File: src/rtl/reshape_sched.sv
// reshape_sched -- run sequencer for one matrix-multiply job.
//
// On a host start it latches the matrix dimensions, fires both reshape units,
// waits for both reshapers to report finish, fires the systolic array, waits
// for its finish, then reports done. A zero dimension aborts the run, and so
// does the optional per-phase watchdog.
//
// Optional feature: define RESHAPE_SCHED_TIMEOUT_EN to build the watchdog.
// Without it the wait states wait indefinitely and err_code 2'b10 never occurs.
//
// Ports
//   clk, rst_n          clock, asynchronous active-low reset
//   start               run request, level-sampled in IDLE
//   M, N, P             dimensions (input M x P, weight P x N)
//   reshape_start       one-cycle pulse to both reshape units
//   IM/WM_reshape_finish  reshaper finish levels (sticky-high)
//   compute_start       one-cycle pulse to the systolic array
//   compute_finish      array finish level (sticky-high)
//   M_o, N_o, P_o       dimensions latched for the run
//   busy, done, err     status; done/err stay high until the next accepted start
//   err_code            01 = zero dimension, 10 = timeout
//
// state    | meaning
// IDLE     | waiting for start
// LOAD     | dimensions latched, checked for zero
// RSH_GO   | reshape_start pulse, finish flags cleared
// RSH_WAIT | waiting for a fresh rise on both reshaper finishes
// CMP_GO   | compute_start pulse
// CMP_WAIT | waiting for a fresh rise on compute_finish
// FIN      | done raised, back to IDLE next cycle
// ERR      | err raised, back to IDLE next cycle
module reshape_sched #(
  parameter int TIMEOUT_CYCLES = 65535
) (
  input  logic        clk,
  input  logic        rst_n,
  input  logic        start,
  input  logic [15:0] M,
  input  logic [15:0] N,
  input  logic [15:0] P,
  output logic        reshape_start,
  input  logic        IM_reshape_finish,
  input  logic        WM_reshape_finish,
  output logic        compute_start,
  input  logic        compute_finish,
  output logic [15:0] M_o,
  output logic [15:0] N_o,
  output logic [15:0] P_o,
  output logic        busy,
  output logic        done,
  output logic        err,
  output logic [1:0]  err_code
);

  typedef enum logic [2:0] {
    IDLE, LOAD, RSH_GO, RSH_WAIT, CMP_GO, CMP_WAIT, FIN, ERR
  } state_t;

  state_t state;

  // Finish inputs are levels that stay high across runs, so only a 0->1
  // transition against the previous cycle's copy counts as a new finish.
  logic im_q, wm_q, cf_q;
  logic im_seen, wm_seen;
  logic im_rise, wm_rise, cf_rise;

  assign im_rise = IM_reshape_finish & ~im_q;
  assign wm_rise = WM_reshape_finish & ~wm_q;
  assign cf_rise = compute_finish & ~cf_q;

`ifdef RESHAPE_SCHED_TIMEOUT_EN
  // Counter holds the number of completed cycles in the wait state; the
  // compare against limit-1 trips on the cycle the count reaches the limit.
  localparam logic [31:0] TO_LIMIT = 32'(TIMEOUT_CYCLES - 1);
  logic [31:0] wd_cnt;
`endif

  always_ff @(posedge clk or negedge rst_n) begin
    if (!rst_n) begin
      state         <= IDLE;
      im_q          <= 1'b0;
      wm_q          <= 1'b0;
      cf_q          <= 1'b0;
      im_seen       <= 1'b0;
      wm_seen       <= 1'b0;
      reshape_start <= 1'b0;
      compute_start <= 1'b0;
      M_o           <= '0;
      N_o           <= '0;
      P_o           <= '0;
      busy          <= 1'b0;
      done          <= 1'b0;
      err           <= 1'b0;
      err_code      <= 2'b00;
`ifdef RESHAPE_SCHED_TIMEOUT_EN
      wd_cnt        <= '0;
`endif
    end else begin
      im_q          <= IM_reshape_finish;
      wm_q          <= WM_reshape_finish;
      cf_q          <= compute_finish;
      reshape_start <= 1'b0;
      compute_start <= 1'b0;

      case (state)
        IDLE: begin
          if (start) begin
            state    <= LOAD;
            busy     <= 1'b1;
            M_o      <= M;
            N_o      <= N;
            P_o      <= P;
            done     <= 1'b0;
            err      <= 1'b0;
            err_code <= 2'b00;
          end
        end

        LOAD: begin
          if ((M_o == 16'd0) || (N_o == 16'd0) || (P_o == 16'd0)) begin
            state    <= ERR;
            err      <= 1'b1;
            err_code <= 2'b01;
          end else begin
            state         <= RSH_GO;
            reshape_start <= 1'b1;
          end
        end

        RSH_GO: begin
          state   <= RSH_WAIT;
          im_seen <= 1'b0;
          wm_seen <= 1'b0;
`ifdef RESHAPE_SCHED_TIMEOUT_EN
          wd_cnt  <= '0;
`endif
        end

        RSH_WAIT: begin
          if (im_rise) im_seen <= 1'b1;
          if (wm_rise) wm_seen <= 1'b1;
          if (im_seen && wm_seen) begin
            state         <= CMP_GO;
            compute_start <= 1'b1;
          end
`ifdef RESHAPE_SCHED_TIMEOUT_EN
          else if (wd_cnt == TO_LIMIT) begin
            state    <= ERR;
            err      <= 1'b1;
            err_code <= 2'b10;
          end else begin
            wd_cnt <= wd_cnt + 32'd1;
          end
`endif
        end

        CMP_GO: begin
          state  <= CMP_WAIT;
`ifdef RESHAPE_SCHED_TIMEOUT_EN
          wd_cnt <= '0;
`endif
        end

        CMP_WAIT: begin
          if (cf_rise) begin
            state <= FIN;
            done  <= 1'b1;
          end
`ifdef RESHAPE_SCHED_TIMEOUT_EN
          else if (wd_cnt == TO_LIMIT) begin
            state    <= ERR;
            err      <= 1'b1;
            err_code <= 2'b10;
          end else begin
            wd_cnt <= wd_cnt + 32'd1;
          end
`endif
        end

        FIN, ERR: begin
          state <= IDLE;
          busy  <= 1'b0;
        end

        default: begin
          state <= IDLE;
          busy  <= 1'b0;
        end
      endcase
    end
  end

endmodule

File: config.mk
export PLATFORM = asap7
export DESIGN_NAME = reshape_sched
export DESIGN_NICKNAME = d
export VERILOG_FILES = /design/src/rtl/reshape_sched.sv
export SDC_FILE = /design/constraint.sdc
export NUM_CORES = 1
export LEC_CHECK = 0
export BUFFER_PORTS_ARGS = -buffer_cell BUFx2_ASAP7_75t_R
export CAP_MARGIN = 10
export CORE_UTILIZATION = 51
export CORNER = TC
export DETAILED_ROUTE_END_ITERATION = 10
export PLACE_DENSITY = 0.77
export RECOVER_POWER = 100
export SYNTH_ARGS = -nofsm -noshare
export SYNTH_HDL_FRONTEND = slang
export SYNTH_SLANG_ARGS = --single-unit
File: constraint.sdc
# times in ps, capacitances in fF
create_clock -name clk -period 284 [get_ports clk]
set_input_delay 42.6 -clock clk [delete_from_list [all_inputs] [get_ports clk]]
set_output_delay 42.6 -clock clk [all_outputs]
set_load 1 [all_outputs]
==> flow_metrics.py, run 1 <==
metrics = {
    "critical_path": {
        "worst_r2r_startpoint": "P_o[13]",
        "critical_path.reg2reg.endpoint": "state[0]",
        "cp_data_arrival_time_ps": 287,
        "reg2reg_slack_ps": 39,
        "critical_path.max_fanout": 3,
        "end_kind": "flop",
        "cp.required_ps": 326,
        "setup.worst_path.start_class": "flop",
        "number_of_cells_on_the_worst_reg_to_reg_path": 5,
        "critPathKind": "reg -> reg",
    },
    "routing": {
        "wire_per_inst_um": 1.666,
        "drt-total-wl_um": 873,
        "firstDrtPassIters": 4,
        "drcViolationCount": 0,
        "ant_nets": 0,
        "drtIter0Drc": 50,
        "vias_per_cell": 6.164,
        "vias": 3230,
    },
    "sta": {
        "fin_worst_skew_ps": 5.435,
        "post-route-period-util": 0.8641,
        "rsz0062_at_grt": "false",
        "post-route-worst-setup-slack_ps": 38.59,
        "clock.fmax_mhz": 4075,
        "final.setup.tns_ps": 0,
        "hold_viol_final": 0,
        "finalHoldWorstSlack_ps": 10.04,
        "final_max_slew_viol_count": 0,
        "tightestPinTransition_ps": 150.4,
        "relSlewSlack": 0.5301,
        "fin_crit_ps": 245.4,
        "setup_viol": 0,
    },
    "synthesis": {
        "synthesis.area_per_instance_um2": 0.1430,
        "yosysSeqAreaShare": 0.5736,
        "synth_cell_types": 22,
        "combinational_family_with_the_most_area_after_synthesis": "simple AND/OR/NAND/NOR gates",
        "netlist_instances": 282,
        "yosysWarnings": 1,
        "synth_xor_xnor_area_share": 0,
        "yosys.area_share.adder": 0,
        "synth-compound-area-share": 0.1327,
        "ys_ff_latch": 61,
        "synth-simple-area-share": 0.1873,
        "synthesized_cell_area_um2": 40.31,
    },
    "clock_tree": {
        "cts-resized-gates": 0,
        "cts_max_level": 3,
        "tritoncts_clock_tree": "done",
        "clock_sink_count": 61,
        "clk_pin_slew_worst_paths_ps": 29,
        "cts.root.buffer_cell": "BUFx2_ASAP7_75t_R",
        "clkLatencyLatePin_ps": 60,
        "cts_inserted_buffers": 9,
        "cts_buffer_depth": 2,
        "cts.repair_timing.setup_buffer_count": 0,
    },
    "power_and_ir_drop": {
        "seq_power_share": 0.391,
        "power_density_mw_per_mm2": 21970,
        "clock_power_share": 0.144,
        "netSwitchingPower_mw": 0.4199,
        "p_leak_nw": 34.92,
        "power.share.combinational": 0.464,
        "cell_internal_pwr_mw": 0.7604,
        "worst_ir_drop_vdd_mv": 5.603,
        "switching_portion_of_total_power": 0.3558,
    },
    "die": {
        "initial_core_util": 0.5269,
        "design.die.area_um2": 118.6,
        "floorplan.die.height_um": 10.89,
        "placeableCoreArea_um2": 76.52,
        "floorplan.die.width_um": 10.89,
        "rows": 32,
        "pin_count": 109,
    },
    "worst_hold_path": {
        "hold_path_class": "in -> reg",
        "worst_hold_path.endpoint": "M_o[9]",
        "worstHoldStart": "M[9]",
        "worst_hold_stages": 3,
    },
    "finish": {
        "nNetsFinal": 511,
        "layout-area-overhead-vs-synth_pct": 33.24,
        "ratio_of_cells_with_drive_above_1_in_the_final_layout": 0.3457,
        "antenna_cells": 0,
        "num-fill-cells": 437,
    },
    "place": {
        "place.gp.congestion": 0.5372,
        "placement.io_buffers": 107,
        "detailedPlacementHpwl_um": 679.6,
        "place_worst_setup_slack_ps": 47.55,
    },
    "global_routing": {
        "grt_max_degree": 48,
        "global_route.overflow_total": 0,
        "first_global_vias": 3084,
        "global_route_wire_length_before_repair_mm": 1.417,
        "groute.usage.overall": 0.09238,
    },
    "flow_run": {
        "cap_viol_max_count": 0,
    },
    "outcome": {
        "run_status": "finished, final reports clean",
    },
}
==> metrics by stage <==
stage	utilization	area, um^2	std cells	power, mW
finish	0.7020	53.71	524	1.180
detailed placement	0.6774	51.83	503	1.020
CTS	0.7035	53.83	524	1.187
global placement	0.6774	51.83	503	1.015
floorplan	-	42.94	342	0.8564
global route	0.7020	53.71	524	1.228
==> Yosys cell counts (all sizes together) <==
master     instances  area [um^2]
AND4               6       0.6124
AO21              50        4.432
BUF               19        1.618
AND5               6       0.6998
NOR2               1      0.08748
OA21               5       0.5103
AO222              1       0.1750
AND2               5       0.4374
NAND2              4       0.3499
INV               59        2.581
TIELO              1      0.04374
TIEHI              1      0.04374
OR2                5       0.4374
AND3              52        4.578
AO32               2       0.2333
OR3                4       0.3499
DFFASRHQN         61        23.12
==> critical path, stage by stage (launching register included) <==
cell and delay, ps:
DFFASRHQNx1_ASAP7_75t_R 66, AND4x1_ASAP7_75t_R 35, AND5x1_ASAP7_75t_R 43, AO222x2_ASAP7_75t_R 31, AND3x2_ASAP7_75t_R 31, OR2x2_ASAP7_75t_R 21
==> registers in the layout, indices dropped and copies added (netlist names), 3 cells and up <==
signal	flops
M_o	16
N_o	16
P_o	16
state	3
==> layer usage <==
metal / up-vias / GRT usage / wire length [um]
M1: 1206 / - / -
M2: 1691 / 0.2037 / 308
M3: 276 / 0.1672 / 391
M4: 57 / 0.04514 / 127
M5: 0 / 0.04306 / 46
M6: 0 / 0 / 0
M7: - / 0 / 0
==> cell families after synthesis <==
| logic type | after synthesis |
|---|---|
| simple gates | 83 |
| buf+inv | 78 |
| flops | 61 |
| compound gates | 58 |
| other cells | 2 |
==> power groups by stage <==
stage | combinational, mW | sequential, mW | clock (mW)
after floorplan | 0.400 | 0.456 | 0
after global placement | 0.548 | 0.467 | 0
after detailed placement | 0.550 | 0.470 | 0
after CTS | 0.554 | 0.462 | 0.171
after global routing | 0.580 | 0.468 | 0.179
final | 0.548 | 0.462 | 0.170
==> cell usage in the layout, fill, tap and decap left out <==
cell / n
AO21x2_ASAP7_75t_R: 4
OR3x1_ASAP7_75t_R: 4
TIELOx1_ASAP7_75t_R: 1
DFFASRHQNx1_ASAP7_75t_R: 61
NAND2x1_ASAP7_75t_R: 4
AO32x1_ASAP7_75t_R: 2
AND4x1_ASAP7_75t_R: 6
NOR2x1_ASAP7_75t_R: 1
AND3x1_ASAP7_75t_R: 50
AND2x2_ASAP7_75t_R: 5
AND5x1_ASAP7_75t_R: 6
BUFx8_ASAP7_75t_R: 2
BUFx10_ASAP7_75t_R: 2
AND3x2_ASAP7_75t_R: 2
BUFx2_ASAP7_75t_R: 128
TIEHIx1_ASAP7_75t_R: 61
AO21x1_ASAP7_75t_R: 46
BUFx3_ASAP7_75t_R: 5
OA21x2_ASAP7_75t_R: 5
INVx1_ASAP7_75t_R: 59
AO222x2_ASAP7_75t_R: 1
OR2x2_ASAP7_75t_R: 5
==> worst max-delay path by stage <==
stage	start	end	slack [ps]	depth (start not counted)
after floorplan	P_o[13]	state[0]	61	5
after global placement	P_o[13]	state[2]	50	5
after detailed placement	P_o[13]	state[2]	48	5
after CTS	P_o[13]	state[0]	41	5
after global routing	state[0]	M_o[0]	35	3
final	P_o[13]	state[0]	39	5
==> repair_timing <==
item,4_1_cts,5_1_grt
endpoints found under the hold margin,11,0
setup endpoints to repair,0,0
hold buffers,7,0
==> cell type report <==
| type | instances | area [um^2] | share of cell area |
|---|---|---|---|
| sequential | 61 | 23.12 | 0.4305 |
| multi-input combinational | 141 | 12.90 | 0.2402 |
| timing repair buffer | 123 | 9.040 | 0.1683 |
| tie | 62 | 2.712 | 0.05049 |
| inverter | 59 | 2.581 | 0.04805 |
| tap | 64 | 1.866 | 0.03474 |
| clock buffer | 14 | 1.487 | 0.02769 |
Power figures use the tool's default switching activity.
==> inputs of run 2 (changes only) <==
--- a/config.mk
+++ b/config.mk
@@ -5,9 +5,10 @@
 export SDC_FILE = /design/constraint.sdc
 export NUM_CORES = 1
 export LEC_CHECK = 0
+export ABC_AREA = 1
 export BUFFER_PORTS_ARGS = -buffer_cell BUFx2_ASAP7_75t_R
 export CAP_MARGIN = 10
-export CORE_UTILIZATION = 51
+export CORE_UTILIZATION = 52
 export CORNER = TC
 export DETAILED_ROUTE_END_ITERATION = 10
 export PLACE_DENSITY = 0.77
==> flow_metrics.py, run 2 <==
metrics = {
    "worst_hold_path": {
        "hold_path_class": "in -> async",
    },
    "synthesis": {
        "yosysWarnings": 1,
        "postSynth.asyncResetShare": 1.000,
        "synth_common_cells": "DFFASRHQNx1_ASAP7_75t_R (61), INVx1_ASAP7_75t_R (54), AO21x1_ASAP7_75t_R (53)",
        "synthesized_cell_area_um2": 43.57,
        "synth.area.top_cells": "DFFASRHQNx1_ASAP7_75t_R (53%), AO21x1_ASAP7_75t_R (11%), AND3x1_ASAP7_75t_R (10%)",
        "synth.largest_area_cell": "DFFASRHQNx1_ASAP7_75t_R",
        "synthesis.area_per_instance_um2": 0.1383,
        "yosysSeqAreaShare": 0.5308,
        "ys_ff_latch": 61,
        "post-synth-top-count-cell": "DFFASRHQNx1_ASAP7_75t_R",
        "synth_ff_type": "DFFASRHQNx1_ASAP7_75t_R",
        "synth_cell_types": 26,
        "netlist.area_leader.share": 0.5308,
        "netlist_instances": 315,
    },
    "finish": {
        "antenna_cells": 0,
        "ratio_of_cells_with_drive_above_1_in_the_final_layout": 0.3212,
        "reg_top3": "M_o x16, N_o x16, P_o x16",
        "layout_commonest_cell": "BUFx2_ASAP7_75t_R",
        "nNetsFinal": 545,
        "layout-area-overhead-vs-synth_pct": 31.09,
        "utilization": 0.7023,
        "post-route-cell-area_um2": 57.11,
        "commonest_cells_after_routing_fill_and_taps_aside": "BUFx2_ASAP7_75t_R (126), DFFASRHQNx1_ASAP7_75t_R (61), TIEHIx1_ASAP7_75t_R (61)",
    },
    "place": {
        "detailedPlacementHpwl_um": 699.6,
        "place.gp.congestion": 0.5727,
        "placement.io_buffers": 107,
        "placement.cell_area_um2": 54.86,
    },
    "clock_tree": {
        "cts_buffer_depth": 2,
        "cts_max_level": 3,
        "clk_pin_slew_worst_paths_ps": 30,
        "cts_inserted_buffers": 9,
        "clkLatencyLatePin_ps": 62,
        "tritoncts_clock_tree": "done",
        "cts.root.buffer_cell": "BUFx2_ASAP7_75t_R",
        "clock_sink_count": 61,
    },
    "die": {
        "initial_core_util": 0.5358,
        "placeableCoreArea_um2": 81.31,
        "floorplan.die.height_um": 11.15,
        "floorplan.die.width_um": 11.15,
        "pin_count": 109,
        "rows": 33,
        "design.die.area_um2": 124.4,
    },
    "critical_path": {
        "end_kind": "flop",
        "cpLargestDelayFamily": "simple AND/OR/NAND/NOR gates",
        "critical_path_buf_inv_count": 1,
        "number_of_cells_on_the_worst_reg_to_reg_path": 4,
        "cp_slowest_stage_delay_ps": 83,
        "cp.required_ps": 327,
        "worst_r2r_startpoint": "state[1]",
        "setup.worst_path.start_class": "flop",
        "critical_path.reg2reg.endpoint": "P_o[3]",
        "crit_path_top_delay_cell": "DFFASRHQNx1_ASAP7_75t_R",
        "critical_path.max_fanout": 48,
        "critical_path.cell_chain": "AND3x4 > BUFx4 > AND3x1 > AO21x1",
        "cp_data_arrival_time_ps": 322,
        "reg2reg_slack_ps": 5,
        "critPathKind": "reg -> reg",
    },
    "sta": {
        "finalHoldWorstSlack_ps": 4.760,
        "post-route-period-util": 0.9823,
        "fin_worst_skew_ps": 6.102,
        "final_max_slew_viol_count": 0,
        "hold_viol_final": 0,
        "fin_crit_ps": 279.0,
        "tightestPinTransition_ps": 160.4,
        "clock.fmax_mhz": 3584,
        "relSlewSlack": 0.4986,
        "setup_viol": 0,
    },
    "global_routing": {
        "global_route.overflow_total": 0,
        "first_global_vias": 3371,
        "grt_max_degree": 49,
        "groute.usage.overall": 0.09646,
        "global_route_wire_length_before_repair_mm": 1.516,
    },
    "routing": {
        "drt-total-wl_um": 926,
        "firstDrtPassIters": 3,
        "wire_per_inst_um": 1.651,
        "wl_m4_um": 122,
        "drcViolationCount": 0,
        "drt-m2-wl_um": 307,
        "highest-signal-layer": "M5",
        "drtIter0Drc": 73,
        "wl_m3_um": 436,
        "vias_per_cell": 5.986,
        "vias": 3358,
        "ant_nets": 0,
    },
    "flow_run": {
        "cap_viol_max_count": 0,
    },
    "power_and_ir_drop": {
        "p_leak_nw": 36.66,
        "power_density_mw_per_mm2": 21780,
        "worst_ir_drop_vdd_mv": 5.173,
    },
    "outcome": {
        "run_status": "finished, final reports clean",
    },
}
-- run 2: changes by cell type after synthesis, sizes merged, moves of 5 or more --
| cell | delta |
|---|---|
| AO21 | +5 |
| OA21 | -5 |
| OR2 | -5 |
| NOR2 | +12 |
| AND5 | -5 |
| NAND2 | +25 |
| INV | +6 |
-- run 2: area by class of cell --
| class | instances | area, um^2 |
|---|---|---|
| Sequential cell | 61 | 23.12 |
| Clock buffer | 15 | 1.531 |
| Inverter | 65 | 3.018 |
| Multi-Input combinational cell | 170 | 15.79 |
| Fill cell | 468 | 24.20 |
| Timing Repair Buffer | 122 | 9.010 |
| Tap cell | 66 | 1.925 |
| Tie cell | 62 | 2.712 |
-- run 2: kinds of logic (layout without fill, tap and decap cells) --
| logic type | after synthesis | count (layout) | share of synthesized area |
|---|---|---|---|
| other | 2 | 62 | 0.002008 |
| and+or+nand+nor | 109 | 109 | 0.2339 |
| DFF | 61 | 61 | 0.5308 |
| AOI/OAI and AO/OA | 61 | 61 | 0.1285 |
| buffers and inverters | 82 | 202 | 0.1048 |
-- run 2: where the power goes --
group / switching (mW) / internal, mW
Sequential: 0.0777 / 0.399
Combinational: 0.310 / 0.285
Clock: 0.0839 / 0.0881
Total: 0.472 / 0.772
-- run 2: layer usage --
layer,global-route usage,vias up
M1,-,1283
M2,0.1951,1752
M3,0.1894,259
M4,0.04311,64
M5,0.04851,0
M6,0,0
M7,0,-
-- run 2: worst max-delay path by stage --
stage | startpoint | endpoint | depth (start not counted)
6_report | state[1] | P_o[3] | 4
5_1_grt | state[1] | P_o[3] | 4
4_1_cts | state[1] | P_o[3] | 4
3_5_place_dp | state[1] | N_o[13] | 4
3_3_place_gp | state[1] | N_o[13] | 4
2_1_floorplan | state[2] | state[2] | 6
-- run 2: worst register-to-register path, stage by stage (launching register included) --
cell                     delay [ps]
DFFASRHQNx1_ASAP7_75t_R          83
AND3x4_ASAP7_75t_R               41
BUFx4_ASAP7_75t_R                49
AND3x1_ASAP7_75t_R               70
AO21x1_ASAP7_75t_R               18
-- run 2: metrics by stage --
| step | total power [mW] | worst slack (ps) | cells | setup TNS, ps |
|---|---|---|---|---|
| 2_1_floorplan | 0.9137 | 42.29 | 375 | 0 |
| 3_3_place_gp | 1.062 | 16.40 | 536 | 0 |
| 3_5_place_dp | 1.071 | 12.14 | 536 | 0 |
| 4_1_cts | 1.241 | 4.045 | 558 | 0 |
| 5_1_grt | 1.296 | -0.7541 | 561 | -0.9467 |
| 6_report | 1.244 | 5.016 | 561 | 0 |
-- run 2: repair_timing --
item / in CTS / in global routing
setup buffers: 0 / 3
gates resized for setup: 0 / 1
setup endpoints to repair: 0 / 41
hold buffers: 7 / 0
hold endpoints to repair: 27 / 0
